$ cat src/rtl/fetch_stage.sv
// rtl/fetch_stage.sv - LEGv8 instruction-fetch stage with PC, imem handshake, skid buffer and IF/ID register (optional counters: FETCH_PERF_EN)
module fetch_stage #(
   parameter int            N        = 64,
   parameter int            INSTR_W  = 32,
   parameter logic [N-1:0]  RESET_PC = '0
) (
   input  logic                clk,
   input  logic                reset,
   input  logic [N-1:0]        pc_next,
   input  logic                redirect,
   input  logic                stall,
   output logic [N-1:0]        pc,
   output logic [N-1:0]        pc_plus4,
   output logic                imem_req,
   output logic [N-1:0]        imem_addr,
   input  logic                imem_ready,
   input  logic [INSTR_W-1:0]  imem_rdata,
   output logic                if_id_valid,
   output logic [N-1:0]        if_id_pc,
`ifdef FETCH_PERF_EN
   output logic [INSTR_W-1:0]  if_id_instr,
   output logic [31:0]         perf_fetched,
   output logic [31:0]         perf_stalls
`else
   output logic [INSTR_W-1:0]  if_id_instr
`endif
);

   typedef enum logic [1:0] {
      BOOT  = 2'd0,
      FETCH = 2'd1,
      HELD  = 2'd2
   } state_t;

   state_t              state;
   state_t              state_next;

   logic [N-1:0]        skid_pc;
   logic [INSTR_W-1:0]  skid_instr;

   logic                complete;
   logic                pc_load;
   logic                skid_load;
   logic                ifid_load;
   logic                ifid_from_skid;
   logic                ifid_bubble;

   assign pc_plus4  = pc + N'(4);
   assign imem_addr = pc;
   assign complete  = imem_req & imem_ready;

   // State register
   always_ff @(posedge clk) begin
      if (reset) begin
         state <= BOOT;
      end else begin
         state <= state_next;
      end
   end

   // Next-state and datapath control; redirect overrides everything below it
   always_comb begin
      state_next     = state;
      imem_req       = 1'b0;
      pc_load        = 1'b0;
      skid_load      = 1'b0;
      ifid_load      = 1'b0;
      ifid_from_skid = 1'b0;
      ifid_bubble    = 1'b0;

      case (state)
         BOOT: begin
            state_next  = FETCH;
            ifid_bubble = ~stall;
         end
         FETCH: begin
            imem_req = 1'b1;
            if (imem_ready) begin
               if (!stall) begin
                  ifid_load = 1'b1;
                  pc_load   = 1'b1;
               end else begin
                  skid_load  = 1'b1;
                  state_next = HELD;
               end
            end else begin
               ifid_bubble = ~stall;
            end
         end
         HELD: begin
            if (!stall) begin
               ifid_load      = 1'b1;
               ifid_from_skid = 1'b1;
               pc_load        = 1'b1;
               state_next     = FETCH;
            end
         end
         default: begin
            state_next = BOOT;
         end
      endcase

      if (redirect) begin
         pc_load     = 1'b1;
         skid_load   = 1'b0;
         ifid_load   = 1'b0;
         ifid_bubble = 1'b1;
         state_next  = FETCH;
      end
   end

   // PC, skid buffer and IF/ID register
   always_ff @(posedge clk) begin
      if (reset) begin
         pc          <= RESET_PC;
         skid_pc     <= '0;
         skid_instr  <= '0;
         if_id_valid <= 1'b0;
         if_id_pc    <= '0;
         if_id_instr <= '0;
      end else begin
         if (pc_load) begin
            pc <= pc_next;
         end
         if (skid_load) begin
            skid_pc    <= pc;
            skid_instr <= imem_rdata;
         end
         if (ifid_load) begin
            if_id_valid <= 1'b1;
            if_id_pc    <= ifid_from_skid ? skid_pc : pc;
            if_id_instr <= ifid_from_skid ? skid_instr : imem_rdata;
         end else if (ifid_bubble) begin
            if_id_valid <= 1'b0;
         end
      end
   end

`ifdef FETCH_PERF_EN
   // Delivered-word and stall-cycle counters, free-running with wrap
   always_ff @(posedge clk) begin
      if (reset) begin
         perf_fetched <= '0;
         perf_stalls  <= '0;
      end else begin
         if (ifid_load) begin
            perf_fetched <= perf_fetched + 32'd1;
         end
         if (stall && !redirect) begin
            perf_stalls <= perf_stalls + 32'd1;
         end
      end
   end
`endif

   // A completion with the complete flag unused in some builds is still part of the handshake
   logic unused_complete;
   assign unused_complete = complete;

endmodule
$ cat config.mk
export PLATFORM = asap7
export DESIGN_NAME = fetch_stage
export DESIGN_NICKNAME = d
export VERILOG_FILES = /design/src/rtl/fetch_stage.sv
export SDC_FILE = /design/constraint.sdc
export NUM_CORES = 1
export LEC_CHECK = 0
export ABC_AREA = 1
export BUFFER_PORTS_ARGS = -buffer_cell BUFx2_ASAP7_75t_R
export CAP_MARGIN = 0
export CORE_MARGIN = 1
export CORE_UTILIZATION = 47
export CORNER = TC
export DETAILED_ROUTE_END_ITERATION = 8
export PLACE_DENSITY = 0.69
export SLEW_MARGIN = 20
export SYNTH_ARGS = -nofsm -noshare
export SYNTH_HDL_FRONTEND = slang
export SYNTH_SLANG_ARGS = --single-unit
$ cat constraint.sdc
# times in ps, capacitances in fF
create_clock -name clk -period 365 [get_ports clk]
set_input_delay 18.25 -clock clk [delete_from_list [all_inputs] [get_ports clk]]
set_output_delay 18.25 -clock clk [all_outputs]
set_load 2 [all_outputs]
Yosys cells after proc, flatten, opt, wreduce, memory -nomap -nowiden --
Cells that the tools add are included.
Word-level totals: bits of input ports 101, output and inout port bits 290, register bits 259, word-level logic and storage cells 46
Cells by class: equal/unequal tests 8, multiplexer cells 23, $add $sub $neg 1, reduce and logical (&&, ||, !) cells 5, bitwise logic cells 1
Operator list (count):
- $add 64x3->64 const B | 1
- $mux 64 | 1
- $mux 32 | 1
- $mux 1 | 15
- $ne 3x3->1 const B | 3
- $mux 2 | 3
- $ne 2x2->1 const B | 3
- $pmux 2 s3 | 1
- $reduce_and 3->1 | 2
- $pmux 1 s2 | 2
- $eq 2x1->1 const B | 1
- $eq 2x2->1 const B | 1
- $logic_not 2->1 | 1
- $reduce_bool 2->1 | 1
- $reduce_or 2->1 | 1
- $not 1->1 | 1

Depth between registers and ports, before layout --
Gate-level depths: netlist of the first run.
word-level depth 6, mapped depth 10, depth with buffers taken out 8

Worst setup path before layout of the first run --
Ideal clock, no wire load.
path kind register to output, start register pc[2], in the netlist imem_addr[2], end output pc_plus4[41], slack 52.0 ps, buffers on the path 0, stages on the path, launching flop included 8, required time 346.8 ps, arrival 294.7 ps, cells stage by stage DFFHQNx1 > NOR2x1 > NAND2x1 > NOR2x1 > NAND2x1 > NOR2x1 > AND2x2 > NOR2x1
Between the ends: word-level cells in the longest chain between the ends 1
Ends and longest elaborated chain:
- from (decl) | line 12 | output logic [N-1:0] pc,
- from (signal assigned) | line 123 | pc <= pc_next;
- $add 64x3->64 | line 48 | assign pc_plus4 = pc + N'(4);
- to (decl) | line 13 | output logic [N-1:0] pc_plus4,
Every way passes these cells.

Worst setup path in the final report of the first run --
start register pc[37], in the netlist imem_addr[37], end output pc_plus4[55]
The elaborated chain is that of the path after synthesis.

==> results.md, run 1 <==
* Max cap viols at 0
* Detailed-route wire length at 6.06 mm
* Type of the most critical hold path: in2reg
* Layout Area Growth over Synthesis at 25.0%
* R2R Setup Slk at 8 ps
* Hold depth at 5
* WL per Instance at 2.22 um
* Post-route insts no fill at 2730
* Post-route clock period utilization at 102%
* Vias in the first global route at 16829
* Fin area at 283 um2
* DR vias/cell at 6.70
* Critical path peak fanout at 4
* Pwr per Cell Area at 7130 mW/mm2
* FF-to-FF Start: state[0]
* Root Driver: BUFx8
* Post-synth top area cell: DFFHQNx1
* IO Count at 391
* Synth cell count leaders: NOR2x1, INVx1, DFFHQNx1
* Fraction of layout cells with a size suffix above 1 at 44.1%
* Status: finished with violations
* Cell Rows at 81
* Top post-synthesis cells by area: DFFHQNx1, NOR2x1, OA21x2
* IO buf count at 390
* Wl on M2 at 2.29 mm
* Most numerous cell in the Yosys netlist: NOR2x1
* Post-route ant nets at 0
* Leak pwr at 273 nW
* Die Area at 574 um2
* Delay-heaviest family, CP: simple AND/OR/NAND/NOR gates
* CP Data Arrival Time at 355 ps
* Critical Path Source Type: flip-flop
* # clock sinks at 259
* Setup crit end kind: output port
* Placed cell count at 2413
* Fin nets at 2661
* GP Congestion at 0.610
* Crit path largest cell delay at 72 ps
* Fraction of the yosys area taken by sequential cells at 33.3%
* Post-synthesis instance total at 2030
* DR WL M4 at 645 um
* Peak Freq at 2680 MHz
* Final WS setup at -8.30 ps
* Crit path required time at 347 ps
* Design Power at 2.02 mW
* DRT iter0 DRCs at 235
* DRC at 0
* Most used cell, CP: NOR2x1
* Synth Cell Area at 227 um2
* Bufs and invs on worst path at 1
* CTS tree: done
* Post-synth ARST share at 0%
* Maximum vdd drop at 0.00698 V
* Hold EP: imem_addr[43]
* Placed Area at 249 um2
* Post-Synthesis Net Count at 2131
* WS Path Type: reg2out
* Worst-margin pin slew at 232 ps
* Die Span Y at 24.0 um
* Final Util at 59.1%
* Worst setup path startpoint: imem_addr[37]
* DR WL M3 at 2.91 mm
* FF-to-FF End: skid_pc[15]
* R2R cell count at 9
* Vias at 18281
* Global-route wire length before repair at 9.12 mm
* Starting density of the core at 47.3%
* Relative slew margins at 27.6%
* Slowest cell on the critical path: DFFHQNx1
* Final Hold Vio Count at 0
* Die Span X at 24.0 um
* Worst path cell trace: NOR2x1, NAND2x1, NOR2x2, NAND2x1, NOR2x1, AND2x2, NOR2x1, BUFx2
* Mean area per synthesized cell at 0.112 um2
* Num CTS Buffers at 16
* Yosys warns at 1
* Post-synth top area share at 33.3%
* Clock latency on the worst-skew pair at 84 ps
* Hold Startpoint: pc_next[43]
* FF+latch count, synth at 259
* Hpwl dp at 4.39 mm
* Antenna cells at 0
* GRT Total Usage at 12.3%
* Clock buffer depth at 3
* Tmin final at 373 ps
* H-tree depth at 1
* First-pass DRT Iterations at 4
* Unrepaired setup endpoints after global routing: yes
* Failing checks: negative setup slack
* Final Setup Violations at 17
* Grt total ovfl at 0
* Clock slew at reported path FFs at 17 ps
* CORE AREA at 479 um2
* Largest net degree at the start of global routing at 121
* Top_reg_cell synth: DFFHQNx1
* Clk_skew at 6.64 ps
* Post-synth cell types at 19
* Fin. max-slew vios at 0
## state kept, by name, indices dropped and copies added, names as in the netlist
| name | count |
|---|---|
| state | 2 |
| imem_addr | 64 |
| skid_pc | 64 |
| if_id_instr | 32 |
| skid_instr | 32 |
| if_id_valid | 1 |
| if_id_pc | 64 |
## worst reg2reg max path: cells and delay by family, from the launching register on
kind / cells / stage delay [ps]
AO/OA/AOI/OAI: 2 / 131
buffers and inverters: 4 / 98
flip-flops: 1 / 61
AND/OR/NAND/NOR: 3 / 53
## cells by family (layout without fill, tap and decap cells)
group | count (synthesis) | after routing | share of synthesized area [%]
compound gates | 546 | 546 | 25.4
xor+xnor | 33 | 33 | 2.34
buf+inv | 527 | 1065 | 13.2
flops | 259 | 259 | 33.3
simple gates | 665 | 665 | 25.8
## what timing repair did
| action | 4_1_cts | 5_1_grt |
|---|---|---|
| gates resized for setup | 101 | 41 |
| hold endpoints to repair | 143 | 0 |
| endpoints found under the setup margin | 46 | 69 |
| setup buffers | 50 | 15 |
| hold buffers | 224 | 0 |
| gates cloned | 0 | 1 |
| pin swaps | 53 | 54 |
## how the worst max path moves through the flow
stage | end | cells after the start
after floorplan | pc_plus4[41] | 7
after global routing | pc_plus4[51] | 8
after global placement | pc_plus4[41] | 8
after CTS | pc_plus4[50] | 8
final | pc_plus4[55] | 8
after detailed placement | pc_plus4[41] | 8
## layer usage
| metal | part of all wire, % | up-vias | track usage [%] |
|---|---|---|---|
| M5 | 3.5 | 0 | 2.49 |
| M6 | 0 | 0 | 0 |
| M3 | 48 | 1107 | 25.1 |
| M1 | - | 7251 | - |
| M4 | 11 | 221 | 3.50 |
| M7 | 0 | - | 0 |
| M2 | 38 | 9702 | 28.6 |
## report_power, final
| part | internal, mW | switching (mW) |
|---|---|---|
| Combinational | 0.210 | 0.228 |
| Sequential | 0.892 | 0.0270 |
| Clock | 0.361 | 0.303 |
| Total | 1.46 | 0.558 |
## layout by cell type, fill, tap and decap left out, drive strengths merged, types with 27 or more instances in the layout
cell type | netlist | final
BUF | 217 | 753
INV | 310 | 311
OAI21 | 98 | 98
AND3 | 71 | 71
AOI21 | 124 | 124
AO21 | 98 | 98
OA21 | 225 | 225
NAND2 | 107 | 107
XOR2 | 33 | 33
DFFHQN | 259 | 259
AND2 | 27 | 27
NOR2 | 456 | 456
## per-stage QoR
stage / hold WS [ps] / setup slack (ps) / TNS, ps
global placement: 56.3 / 43.0 / 0
finish: 3.24 / -8.30 / -51.5
CTS: 0.0339 / -7.21 / -43.4
floorplan: 28.9 / 52.0 / 0
detailed placement: 56.9 / 35.6 / 0
global route: 0.372 / -17.9 / -431
## cell type report
class                   count  area [um2]
inverters                 310        13.7
fillers                  2479         196
repair buffers            729        58.0
well taps                 162        4.72
clock inverters             2       0.481
multi-input cells        1244         124
flip-flops and latches    259        76.1
clock buffers              24        6.24
Power figures use the tool's default switching activity.
==> run 2, diff against run 1 <==
- CORE_UTILIZATION: 47 -> 35
- PLACE_DENSITY: 0.69 -> 0.54
- clock period: 365 -> 465 ps (I/O delays scaled with it)
==> results.md, run 2 (same netlist as run 1, synthesis figures left out) <==
* Status: complete, no violations
* Worst setup path startpoint: imem_addr[3]
* Critical path peak fanout at 5 (+1)
* Final Hold Vio Count at 0 (unchanged)
* Unrepaired setup endpoints after global routing: no
* Die Area at 753 um2 (+31%)
* FF-to-FF Start: state[1]
* Grt total ovfl at 0 (unchanged)
* Setup tns final at 0 ps (+51.5 ps)
* IO Count at 391 (unchanged)
* Tmin final at 442 ps
* WL per Instance at 2.33 um (+4.7%)
* Critical Path Source Type: flip-flop
* Hold Startpoint: pc_next[26]
* CORE AREA at 637 um2 (+33%)
* CTS tree: done
* Fin area at 272 um2 (-3.9%)
* Global-route wire length before repair at 9.45 mm (+3.7%)
* IO buf count at 390 (unchanged)
* Clock slew at reported path FFs at 20 ps (+3 ps)
* Final Setup Violations at 0 (-17)
* Num CTS Buffers at 16 (unchanged)
* DRT iter0 DRCs at 205 (-13%)
* Most common cell after layout, fill and taps aside: BUFx2
* H-tree depth at 1 (unchanged)
* Antenna cells at 0 (unchanged)
* R2R Setup Slk at 87 ps (+79 ps)
* Hpwl dp at 4.62 mm (+5.2%)
* Hold EP: imem_addr[26]
* Crit path required time at 442 ps (+95 ps)
* Final Util at 42.8% (-16 points)
* Layout Area Growth over Synthesis at 20.2%
* Cell Rows at 93 (+15%)
* GRT Total Usage at 9.86% (-2.4 points)
* Maximum vdd drop at 0.00253 V (-64%)
* Fin nets at 2572 (-3.3%)
* Post-route clock period utilization at 95.0%
* Relative slew margins at 21.6% (-6.0 points)
* CP Data Arrival Time at 419 ps (+64 ps)
* Worst-margin pin slew at 251 ps (+19.1 ps)
* Pwr per Cell Area at 5790 mW/mm2 (-19%)
* Die Span X at 27.4 um (+15%)
* # clock sinks at 259 (unchanged)
* Hold depth at 5 (unchanged)
* Most frequent cells in the layout: BUFx2, NOR2x1, INVx1, DFFHQNx1, OA21x2
* Peak Freq at 2260 MHz
* Max cap viols at 0 (unchanged)
* Placed Area at 249 um2 (-0.22%)
* WS Path Type: reg2out
* Post-route insts no fill at 2713 (-0.62%)
* Starting density of the core at 35.6% (-12 points)
* Die Span Y at 27.4 um (+15%)
* FILL cells at 3408 (+37%)
* Placement Setup Slack at 88.0 ps (+52.4 ps)
* Clock latency on the worst-skew pair at 86 ps (+2 ps)
* DR vias/cell at 6.56 (-2.0%)
* FF-to-FF End: if_id_pc[29]
* R2R cell count at 9 (unchanged)
* First-pass DRT Iterations at 4 (unchanged)
* Fraction of layout cells with a size suffix above 1 at 38.7% (-5.5 points)
* GP Congestion at 0.576 (-5.5%)
* Vias at 17807 (-2.6%)
* Type of the most critical hold path: in2reg
* Vias in the first global route at 16604 (-1.3%)
* Root Driver: BUFx8
* Clock buffer depth at 3 (unchanged)
* DRC at 0 (unchanged)
* Final WS setup at 23.0 ps (+31.3 ps)
* Placed cell count at 2458 (+1.9%)
* Fin. max-slew vios at 0 (unchanged)
* Largest net degree at the start of global routing at 99 (-18%)
* Post-route ant nets at 0 (unchanged)
* Detailed-route wire length at 6.31 mm (+4.1%)
* Leak pwr at 248 nW (-8.9%)
* Setup crit end kind: output port
* Clk_skew at 7.62 ps (+0.976 ps)
[run 2: cell types whose count changed in the layout (fill, tap and decap cells not counted), moves of 26 or more]
cell / before / now
BUFx2: 577 / 617
BUFx3: 124 / 8
DFFHQNx1: 220 / 258
DFFHQNx2: 39 / 1
NOR2x1: 428 / 454
NOR2x2: 28 / 2
[run 2: report_power, final]
part	switching, mW	leakage [nW]	total (mW)	internal, mW
combinational	0.165	180	0.315	0.150
clock	0.240	10.2	0.535	0.295
sequential	0.0288	57.6	0.727	0.698
[run 2: worst max path at each step]
| stage | slack (ps) | cells past startpoint | end |
|---|---|---|---|
| 3_3_place_gp | 99 | 8 | pc_plus4[61] |
| 3_5_place_dp | 88 | 8 | pc_plus4[61] |
| 2_1_floorplan | 147 | 7 | pc_plus4[41] |
| 4_1_cts | 9 | 8 | pc_plus4[41] |
| 6_report | 23 | 8 | pc_plus4[41] |
| 5_1_grt | 5 | 8 | pc_plus4[53] |
[run 2: critical path: stages, from the launching register on]
cell      delay (ps)
DFFHQNx1          79
NOR2x2            32
NAND2x1           32
NOR2x1            36
NAND2x1           44
NOR2x1            39
AND2x2            32
NOR2x1            11
BUFx2             22
[run 2: metrics by stage]
| stage | hold WS, ps | total power, mW |
|---|---|---|
| after floorplan | 33.9 | 0.960 |
| after global placement | 58.4 | 1.03 |
| after detailed placement | 58.2 | 1.03 |
| after CTS | 0.997 | 1.59 |
| after global routing | 2.09 | 1.62 |
| final | 5.18 | 1.58 |
[run 2: repair_timing]
item | CTS | global route
hold buffers | 227 | 0
setup buffers | 0 | 0
endpoints found under the hold margin | 117 | 0
endpoints found under the setup margin | 5 | 2
pin swaps | 0 | 0
resized for setup | 2 | 1
[run 2: layout make-up]
type	instances	area, um2	share of cell area (%)
timing repair buffer	640	48.4	17.7
clock inverter	1	0.0729	0.0268
tap	233	6.79	2.49
inverter	310	13.7	5.02
sequential	259	75.5	27.7
clock buffer	26	6.60	2.42
multi-input combinational	1244	121	44.6
[run 2: layer usage]
layer | share of wire, % | GRT usage (%) | wire [um]
M2 | 41 | 22.8 | 2570
M3 | 47 | 19.9 | 2950
M4 | 8.3 | 2.83 | 524
M5 | 4.2 | 2.54 | 263
M6 | 0 | 0 | 0
M7 | 0 | 0 | 0
==> run 3, diff against run 2 <==
==> constraint.sdc (replaced) <==
# times in ps, capacitances in fF
create_clock -name clk -period 465 [get_ports clk]
set_input_delay 69.75 -clock clk [delete_from_list [all_inputs] [get_ports clk]]
set_output_delay 69.75 -clock clk [all_outputs]
set_load 2 [all_outputs]
==> results.md, run 3 (same netlist as run 1, synthesis figures left out) <==
* DRC at 0 (unchanged)
* Critical Path Source Type: flip-flop
* Type of the most critical hold path: in2reg
* Tmin final at 452 ps (+9.73 ps)
* Setup crit end kind: output port
* Cell Rows at 93 (unchanged)
* Fin nets at 2356 (-8.4%)
* Peak Freq at 2210 MHz (-2.2%)
* IO buf count at 390 (unchanged)
* CORE AREA at 637 um2 (unchanged)
* DR WL M4 at 561 um (+7.1%)
* Pwr per Cell Area at 5910 mW/mm2 (+2.2%)
* Relative slew margins at 30.5% (+8.8 points)
* Starting density of the core at 35.6% (unchanged)
* Fin. max-slew vios at 0 (unchanged)
* Post-route clock period utilization at 97.1% (+2.1 points)
* Clock latency on the worst-skew pair at 88 ps (+3 ps)
* Vias in the first global route at 15233 (-8.3%)
* Unrepaired setup endpoints after global routing: yes
* DR WL M3 at 2.83 mm (-4.2%)
* Most used cell, CP: NOR2x1
* Num CTS Buffers at 16 (unchanged)
* Detailed-route wire length at 6.26 mm (-0.79%)
* DRT iter0 DRCs at 237 (+16%)
* First-pass DRT Iterations at 4 (unchanged)
* Critical path peak fanout at 6 (+1)
* Wl on M2 at 2.59 mm (+0.89%)
* WL per Instance at 2.51 um (+7.8%)
* IO Count at 391 (unchanged)
* Worst-margin pin slew at 223 ps (-28.2 ps)
* Largest net degree at the start of global routing at 109 (+10%)
* Post-route insts no fill at 2497 (-8.0%)
* FILL cells at 3351 (-1.7%)
* GRT Total Usage at 9.63% (-0.23 points)
* Antenna cells at 0 (unchanged)
* Fraction of layout cells with a size suffix above 1 at 34.0% (-4.7 points)
* Most common cell after layout, fill and taps aside: NOR2x1
* Global-route wire length before repair at 9.11 mm (-3.6%)
* Crit path largest cell delay at 77 ps (-2 ps)
* Placed cell count at 2464 (+0.24%)
* Post-cts hold buffer count at 0 (-100%)
* Grt total ovfl at 0 (unchanged)
* Worst path cell trace: NOR2x1, AND3x1, NAND2x1, NOR2x1, AND2x2, NOR2x1, BUFx2
* Die Span X at 27.4 um (unchanged)
* Hpwl dp at 4.69 mm (+1.4%)
* Final Setup Violations at 0 (unchanged)
* Leak pwr at 238 nW (-4.1%)
* Slowest cell on the critical path: DFFHQNx2
* CTS tree: done
* Root Driver: BUFx8
* GP Congestion at 0.583 (+1.2%)
* Post-route ant nets at 0 (unchanged)
* CP Data Arrival Time at 382 ps (-37 ps)
* Final Hold Vio Count at 0 (unchanged)
* Most frequent cells in the layout: NOR2x1, BUFx2, INVx1, DFFHQNx1, OA21x2
* Crit path required time at 395 ps (-46 ps)
* Die Span Y at 27.4 um (unchanged)
* Clock slew at reported path FFs at 17 ps (-3 ps)
* Clock buffer depth at 3 (unchanged)
* Layout Area Growth over Synthesis at 14.2%
* Max cap viols at 0 (unchanged)
* Clk_skew at 9.64 ps (+2.03 ps)
* DR vias/cell at 6.72 (+2.4%)
* Die Area at 753 um2 (unchanged)
* Setup tns final at 0 ps (unchanged)
* Status: complete, no violations
* Design Power at 1.53 mW (-2.9%)
* H-tree depth at 1 (unchanged)
* Vias at 16779 (-5.8%)
* WS Path Type: reg2out
* # clock sinks at 259 (unchanged)
* Maximum vdd drop at 0.00266 V (+5.4%)
[run 3: repair_timing]
item                       in CTS  in global routing
setup endpoints to repair      37                 27
gates cloned                    0                  0
pin swaps                       0                  0
gates resized for setup        18                 11
setup buffers                   0                  1
[run 3: final timing paths]
path                start            end  slack [ps]  depth (start not counted)
max reg2reg      state[1]   if_id_pc[29]          81                          9
min           pc_next[17]  imem_addr[17]          16                          3
max          imem_addr[5]   pc_plus4[35]          13                          7
min reg2reg   if_id_pc[0]    if_id_pc[0]          67                          3
[run 3: final cells by class]
type | count | area (um2) | area share, %
inverters | 310 | 13.7 | 5.29
clock inverters | 2 | 0.146 | 0.0563
flip-flops and latches | 259 | 75.7 | 29.3
clock buffers | 25 | 6.25 | 2.42
multi-input cells | 1244 | 122 | 47.1
well taps | 233 | 6.79 | 2.62
repair buffers | 424 | 34.2 | 13.2
[run 3: power by group]
group | switching [mW] | leakage (nW) | internal (mW)
clock | 0.238 | 9.74 | 0.280
sequential | 0.0284 | 58.3 | 0.699
combinational | 0.158 | 170 | 0.127
total | 0.425 | 238 | 1.11
[run 3: worst max-delay path: cells and delay by family (launching register included)]
kind                   cells  cell delay [ps]
and+or+nand+nor            6              191
DFF                        1               77
buffers and inverters      1               23
[run 3: through the flow]
step / hold slack (ps) / util, % / setup slack (ps) / instance area (um2)
2_1_floorplan: 64.8 / - / 101 / 227
3_3_place_gp: 67.2 / 39.1 / 61.3 / 249
3_5_place_dp: 67.0 / 39.1 / 54.6 / 249
4_1_cts: 8.71 / 40.2 / -9.13 / 256
5_1_grt: 9.28 / 40.6 / -0.0362 / 259
6_report: 15.7 / 40.6 / 13.3 / 259
[run 3: metal layers]
layer  track usage, %  share of wire, %  up-vias
M5               2.64               4.4        2
M4               3.14               9.0      245
M2               22.5                41     9002
M6                  0                 0        0
M1                  -                 -     6642
M3               18.8                45      888
M7                  0                 0        -
